### src/rtl/fp8_pkg.sv
// FP8 (1-4-3, bias 7) field widths, special-value constants and the field struct
// shared by the multiplier core and the arbiter.
package fp8_pkg;

  localparam int unsigned FP8_W      = 8;
  localparam int unsigned FP8_EXP_W  = 4;
  localparam int unsigned FP8_MANT_W = 3;
  localparam int unsigned FP8_BIAS   = 7;

  localparam logic [FP8_W-1:0]     FP8_QNAN    = 8'h7F;
  localparam logic [FP8_EXP_W-1:0] FP8_INF_EXP = 4'hF;

  typedef struct packed {
    logic                  sign;
    logic [FP8_EXP_W-1:0]  exp;
    logic [FP8_MANT_W-1:0] mant;
  } fp8_t;

endpackage

### src/rtl/fp8_mul_core.sv
// Combinational FP8 multiplier: truncating significand product with one-step
// normalisation, then NaN > inf > zero special-case override.
module fp8_mul_core
  import fp8_pkg::*;
(
  input  logic [FP8_W-1:0] a_i,
  input  logic [FP8_W-1:0] b_i,
  output logic [FP8_W-1:0] product_c
);

  localparam int unsigned SIG_W  = FP8_MANT_W + 1;
  localparam int unsigned PROD_W = 2 * SIG_W;
  localparam logic [FP8_EXP_W-1:0] EXP_ADJ = FP8_EXP_W'((1 << FP8_EXP_W) - FP8_BIAS);

  fp8_t                  a, b;
  logic                  a_nan, b_nan, a_inf, b_inf, a_zero, b_zero;
  logic                  sign;
  logic [SIG_W-1:0]      sig_a, sig_b;
  logic [PROD_W-1:0]     sig_p;
  logic [FP8_EXP_W-1:0]  exp_sum, exp_n;
  logic [FP8_MANT_W-1:0] mant_n;
  logic                  unused_lsbs;

  assign a = a_i;
  assign b = b_i;

  assign a_nan  = (a.exp == FP8_INF_EXP) && (a.mant != '0);
  assign b_nan  = (b.exp == FP8_INF_EXP) && (b.mant != '0);
  assign a_inf  = (a.exp == FP8_INF_EXP) && (a.mant == '0);
  assign b_inf  = (b.exp == FP8_INF_EXP) && (b.mant == '0);
  assign a_zero = (a.exp == '0);
  assign b_zero = (b.exp == '0);

  assign sign  = a.sign ^ b.sign;
  assign sig_a = {1'b1, a.mant};
  assign sig_b = {1'b1, b.mant};
  assign sig_p = PROD_W'(sig_a) * PROD_W'(sig_b);

  // Exponent wraps mod 16; a product in [2,4) shifts right by one.
  assign exp_sum = a.exp + b.exp + EXP_ADJ;
  assign exp_n   = exp_sum + FP8_EXP_W'(sig_p[PROD_W-1]);
  assign mant_n  = sig_p[PROD_W-1] ? sig_p[PROD_W-2 -: FP8_MANT_W]
                                   : sig_p[PROD_W-3 -: FP8_MANT_W];
  assign unused_lsbs = ^sig_p[PROD_W-SIG_W-2:0];

  always_comb begin
    product_c = {sign, exp_n, mant_n};
    if (a_nan || b_nan || (a_inf && b_zero) || (b_inf && a_zero)) begin
      product_c = FP8_QNAN;
    end else if (a_inf || b_inf) begin
      product_c = {sign, FP8_INF_EXP, FP8_MANT_W'(0)};
    end else if (a_zero || b_zero) begin
      product_c = {sign, FP8_EXP_W'(0), FP8_MANT_W'(0)};
    end
  end

endmodule

### src/rtl/fp8_mul_arbiter.sv
// Round-robin arbiter feeding N_REQ requesters into one shared two-stage FP8
// multiplier pipeline with ready/valid backpressure on the response side.
module fp8_mul_arbiter
  import fp8_pkg::*;
#(
  parameter int unsigned N_REQ = 4,
  parameter int unsigned ID_W  = $clog2(N_REQ)
) (
  input  logic                   clk,
  input  logic                   rst,
  input  logic [N_REQ-1:0]       req_valid,
  output logic [N_REQ-1:0]       req_ready,
  input  logic [N_REQ*FP8_W-1:0] req_a,
  input  logic [N_REQ*FP8_W-1:0] req_b,
  output logic                   rsp_valid,
  input  logic                   rsp_ready,
  output logic [FP8_W-1:0]       rsp_product,
  output logic [ID_W-1:0]        rsp_id,
  output logic                   busy
);

  logic [N_REQ-1:0][FP8_W-1:0] a_arr, b_arr;

  logic              s1_valid_q, s1_valid_d;
  logic [FP8_W-1:0]  s1_a_q, s1_a_d, s1_b_q, s1_b_d;
  logic [ID_W-1:0]   s1_id_q, s1_id_d;
  logic              s2_valid_q, s2_valid_d;
  logic [FP8_W-1:0]  s2_prod_q, s2_prod_d;
  logic [ID_W-1:0]   s2_id_q, s2_id_d;
  logic [ID_W-1:0]   rr_ptr_q, rr_ptr_d;

  logic              s2_load, s1_load, accept;
  logic              grant_found;
  logic [ID_W-1:0]   grant_idx;
  int unsigned       cand;
  logic [FP8_W-1:0]  core_prod;

  assign a_arr = req_a;
  assign b_arr = req_b;

  assign s2_load = !s2_valid_q || rsp_ready;
  assign s1_load = !s1_valid_q || s2_load;

  // First valid requester at or after rr_ptr, wrapping past N_REQ-1.
  always_comb begin
    grant_found = 1'b0;
    grant_idx   = '0;
    cand        = 0;
    for (int unsigned k = 0; k < N_REQ; k++) begin
      cand = 32'(rr_ptr_q) + k;
      if (cand >= N_REQ) cand = cand - N_REQ;
      if (!grant_found && req_valid[ID_W'(cand)]) begin
        grant_found = 1'b1;
        grant_idx   = ID_W'(cand);
      end
    end
  end

  assign accept    = grant_found && s1_load && !rst;
  assign req_ready = accept ? (N_REQ'(1) << grant_idx) : '0;

  fp8_mul_core u_core (
    .a_i       (s1_a_q),
    .b_i       (s1_b_q),
    .product_c (core_prod)
  );

  always_comb begin
    s1_valid_d = s1_valid_q;
    s1_a_d     = s1_a_q;
    s1_b_d     = s1_b_q;
    s1_id_d    = s1_id_q;
    s2_valid_d = s2_valid_q;
    s2_prod_d  = s2_prod_q;
    s2_id_d    = s2_id_q;
    rr_ptr_d   = rr_ptr_q;
    // Data registers only move with a real entry so held outputs stay clean.
    if (s2_load) begin
      s2_valid_d = s1_valid_q;
      if (s1_valid_q) begin
        s2_prod_d = core_prod;
        s2_id_d   = s1_id_q;
      end
    end
    if (s1_load) begin
      s1_valid_d = accept;
      if (accept) begin
        s1_a_d  = a_arr[grant_idx];
        s1_b_d  = b_arr[grant_idx];
        s1_id_d = grant_idx;
      end
    end
    if (accept) begin
      rr_ptr_d = (32'(grant_idx) == N_REQ - 1) ? '0 : grant_idx + ID_W'(1);
    end
  end

  always_ff @(posedge clk) begin
    if (rst) begin
      s1_valid_q <= 1'b0;
      s1_a_q     <= '0;
      s1_b_q     <= '0;
      s1_id_q    <= '0;
      s2_valid_q <= 1'b0;
      s2_prod_q  <= '0;
      s2_id_q    <= '0;
      rr_ptr_q   <= '0;
    end else begin
      s1_valid_q <= s1_valid_d;
      s1_a_q     <= s1_a_d;
      s1_b_q     <= s1_b_d;
      s1_id_q    <= s1_id_d;
      s2_valid_q <= s2_valid_d;
      s2_prod_q  <= s2_prod_d;
      s2_id_q    <= s2_id_d;
      rr_ptr_q   <= rr_ptr_d;
    end
  end

  assign rsp_valid   = s2_valid_q;
  assign rsp_product = s2_prod_q;
  assign rsp_id      = s2_id_q;
  assign busy        = s1_valid_q || s2_valid_q;

endmodule
### config.mk
export PLATFORM = asap7
export DESIGN_NAME = fp8_mul_arbiter
export DESIGN_NICKNAME = d
export VERILOG_FILES = /design/src/rtl/fp8_pkg.sv /design/src/rtl/fp8_mul_core.sv /design/src/rtl/fp8_mul_arbiter.sv
export SDC_FILE = /design/constraint.sdc
export NUM_CORES = 1
export LEC_CHECK = 0
export BUFFER_PORTS_ARGS = -buffer_cell BUFx4_ASAP7_75t_R
export CORE_ASPECT_RATIO = 1.5
export CORE_MARGIN = 1
export CORE_UTILIZATION = 59
export CORNER = TC
export CTS_CLUSTER_DIAMETER = 10
export CTS_CLUSTER_SIZE = 20
export DETAILED_ROUTE_END_ITERATION = 10
export PLACE_DENSITY = 0.95
export SYNTH_ARGS = -nofsm -noshare
export SYNTH_HDL_FRONTEND = slang
export SYNTH_SLANG_ARGS = --single-unit
### constraint.sdc
# times in ps, capacitances in fF
create_clock -name clk -period 949 [get_ports clk]
set_input_delay 189.8 -clock clk [delete_from_list [all_inputs] [get_ports clk]]
set_output_delay 189.8 -clock clk [all_outputs]
set_load 5 [all_outputs]
==> results.yml <==
global_routing:
  overflow: 0
  grt_pass1_wl_mm: 1.41
  track_usage_pct: 9.88
  grt_max_degree: 26
  grt_pass1_vias: 3295
sta:
  rsz0062_at_grt: "false"
  finClkSkew_ps: 4.33
  drv_slew: 0
  finalCritPeriodShare_pct: 71.3
  slew_headroom_pct: 29.1
  finalCriticalPeriod_ps: 677
  max_freq_ghz: 1.48
  tightest_slew_ps: 227
  hold_viol: 0
  setup_tns_ps: 0
  setup_viol: 0
clocking:
  cts_made_buffers: 5
  clock-sinks: 32
  tritoncts: "built"
  htree_levels: 2
  insertion_delay_ps: 52
  path_clk_slew_ps: 31
  hold_buffers: 0
  clk_path_buf_depth: 2
  root_buffer: "BUFx2"
  post-cts-setup-buffer-count: 0
  ctsResizeCount: 0
drt:
  vias: 3407
  antenna_left: 0
  firstDrtPassIters: 3
  wl_per_cell_microns: 1.68
  drt_iter0_markers: 93
  viasPerCell: 6.73
  drcViolationCount: 0
  drt-total-wl_microns: 851
floorplanning:
  die_y_microns: 12.3
  ios: 87
  start_util_pct: 61.2
  rows: 37
  die-area_sq_um: 110
  core_area_sq_um: 68.5
  dieWidth_microns: 8.89
placed_design:
  dpl_cell_area_sq_um: 50.3
  gp_congestion: 0.543
  hpwlAfterDp_microns: 718
  io_buffers: 86
layout:
  fin_nets: 504
  num_antenna_cells: 0
  area_growth_pct: 21.4
  design_area_sq_um: 50.9
  drive_above_1_share_pct: 49.1
synthesis:
  ys_seq_area_share_pct: 22.2
  postSynthAreaPerCell_sq_um: 0.115
  synthCells: 365
  netlist_area_sq_um: 42.0
  synth_warnings: 1
  synthesis.nets: 438
  synth_seq_cells: 32
  yosysUniqueCellTypes: 38
  synth_flop_cell: "DFFHQNx1"
  synthArstFlopShare_pct: 0
flow_run:
  drv_cap: 0
worst_setup_path:
  cp_slowest_cell: "AO21x1"
  cp_max_fo: 25
  path_class: "in2out"
  r2r_setup_slack_ps: 496
  crit_end: "req_ready[1]"
  start_kind: "input port"
  cp.required_ps: 759
  r2r-end: "rsp_product[5]"
  cpMostUsedCell: "BUFx4"
  ff2ff_path_depth: 11
  crit_start: "req_valid[1]"
  path_cells: "BUFx4 -> INVx1 -> AO221x1 -> AO21x1 -> INVx8 -> AND3x1 -> BUFx4"
  worstPathArrival_ps: 487
  rr_startpoint: "s1_b_q[2]"
  crit_path_end_kind: "output port"
  slowest_delay_ps: 95
worst_hold_path:
  hold_path.class: "reg2reg"
power_and_ir_drop:
  p_leak_nw: 44.7
  ir_worst_vdd_v: 0.000937
  powerDensity_nw_per_um2: 3110
status:
  status: "finished, final reports clean"
## state kept, by name, summed over array words and instances (netlist names)
signal and cells:
rr_ptr_q 2, rsp_id 2, rsp_product 8, rsp_valid 1, s1_a_q 8, s1_b_q 8, s1_id_q 2, s1_valid_q 1
## layer usage
metal / wire length, microns / GRT usage [%]
M7: 0 / 0
M2: 260 / 18.2
M5: 41 / 3.76
M4: 108 / 4.72
M6: 0 / 0
M3: 441 / 21.4
## area by class of cell
class / instances / area (sq um)
flip-flops and latches: 32 / 9.33
clock buffers: 7 / 0.598
repair buffers: 86 / 8.78
clock inverters: 1 / 0.0729
well taps: 74 / 2.16
inverters: 46 / 2.11
fillers: 348 / 17.6
multi-input cells: 260 / 27.9
## critical path, delay by kind of cell
family	cells	cell delay, ps
compound gates	2	125
buf+inv	4	108
simple gates	1	56
## layout by cell type, fill, tap and decap left out, types with 4 or more instances in the layout
cell type   n
OA211x2    19
XNOR2x2    10
BUFx4      86
INVx1      45
NAND2x1    28
AND2x2     32
OR3x1      17
OR2x2       9
OR4x1       4
OA21x2     28
NOR2x1     12
BUFx2       5
AOI21x1    10
DFFHQNx1   32
AO221x1     5
AO222x2    10
AO21x1     30
AND3x1     10
OAI21x1     9
## how the worst min path moves through the flow
stage,start,endpoint,slack (ps),cells after the start
after floorplan,s1_id_q[0],s1_id_q[0],53,1
after global placement,s1_id_q[0],s1_id_q[0],56,1
after detailed placement,s1_id_q[0],s1_id_q[0],56,1
after CTS,s1_id_q[0],s1_id_q[0],55,1
after global routing,s1_id_q[0],s1_id_q[0],57,1
final,s1_id_q[0],s1_id_q[0],56,1
## metrics by stage
step / hold WS, ps / utilization (%) / instances / worst slack [ps] / power [mW]
2_1_floorplan: 53.4 / - / 365 / 384 / 0.124
3_3_place_gp: 55.8 / 73.4 / 498 / 281 / 0.135
3_5_place_dp: 55.7 / 73.4 / 498 / 275 / 0.136
4_1_cts: 55.3 / 74.3 / 506 / 275 / 0.158
5_1_grt: 56.7 / 74.3 / 506 / 266 / 0.163
6_report: 55.8 / 74.3 / 506 / 272 / 0.158
## cell usage after synthesis (10+ instances only)
cell,number,area [sq um]
OA21x2,28,2.86
INVx1,45,1.97
BUFx2,15,1.09
AO222x2,10,1.75
XNOR2x2,10,1.60
OR3x1,17,1.49
AND2x2,32,2.80
AOI21x1,10,1.17
NOR2x1,12,1.05
NAND2x1,28,2.45
DFFHQNx1,32,9.33
OA211x2,19,2.22
AO21x1,30,2.62
AND3x1,10,0.875
## cell families after synthesis
kind of cell | after synthesis | synth area share, %
AO/OA/AOI/OAI | 123 | 34.2
AND/OR/NAND/NOR | 122 | 26.5
buffers and inverters | 73 | 11.3
flip-flops | 32 | 22.2
XOR/XNOR | 11 | 4.20
adder cells (fa/ha/maj) | 4 | 1.60
## where the power goes
part | switching [mW] | internal [mW] | total, mW
Sequential | 0.0108 | 0.0469 | 0.0577
Combinational | 0.0344 | 0.0427 | 0.0771
Clock | 0.0139 | 0.00960 | 0.0235
Note: power is estimated with default switching activity, not from simulation.
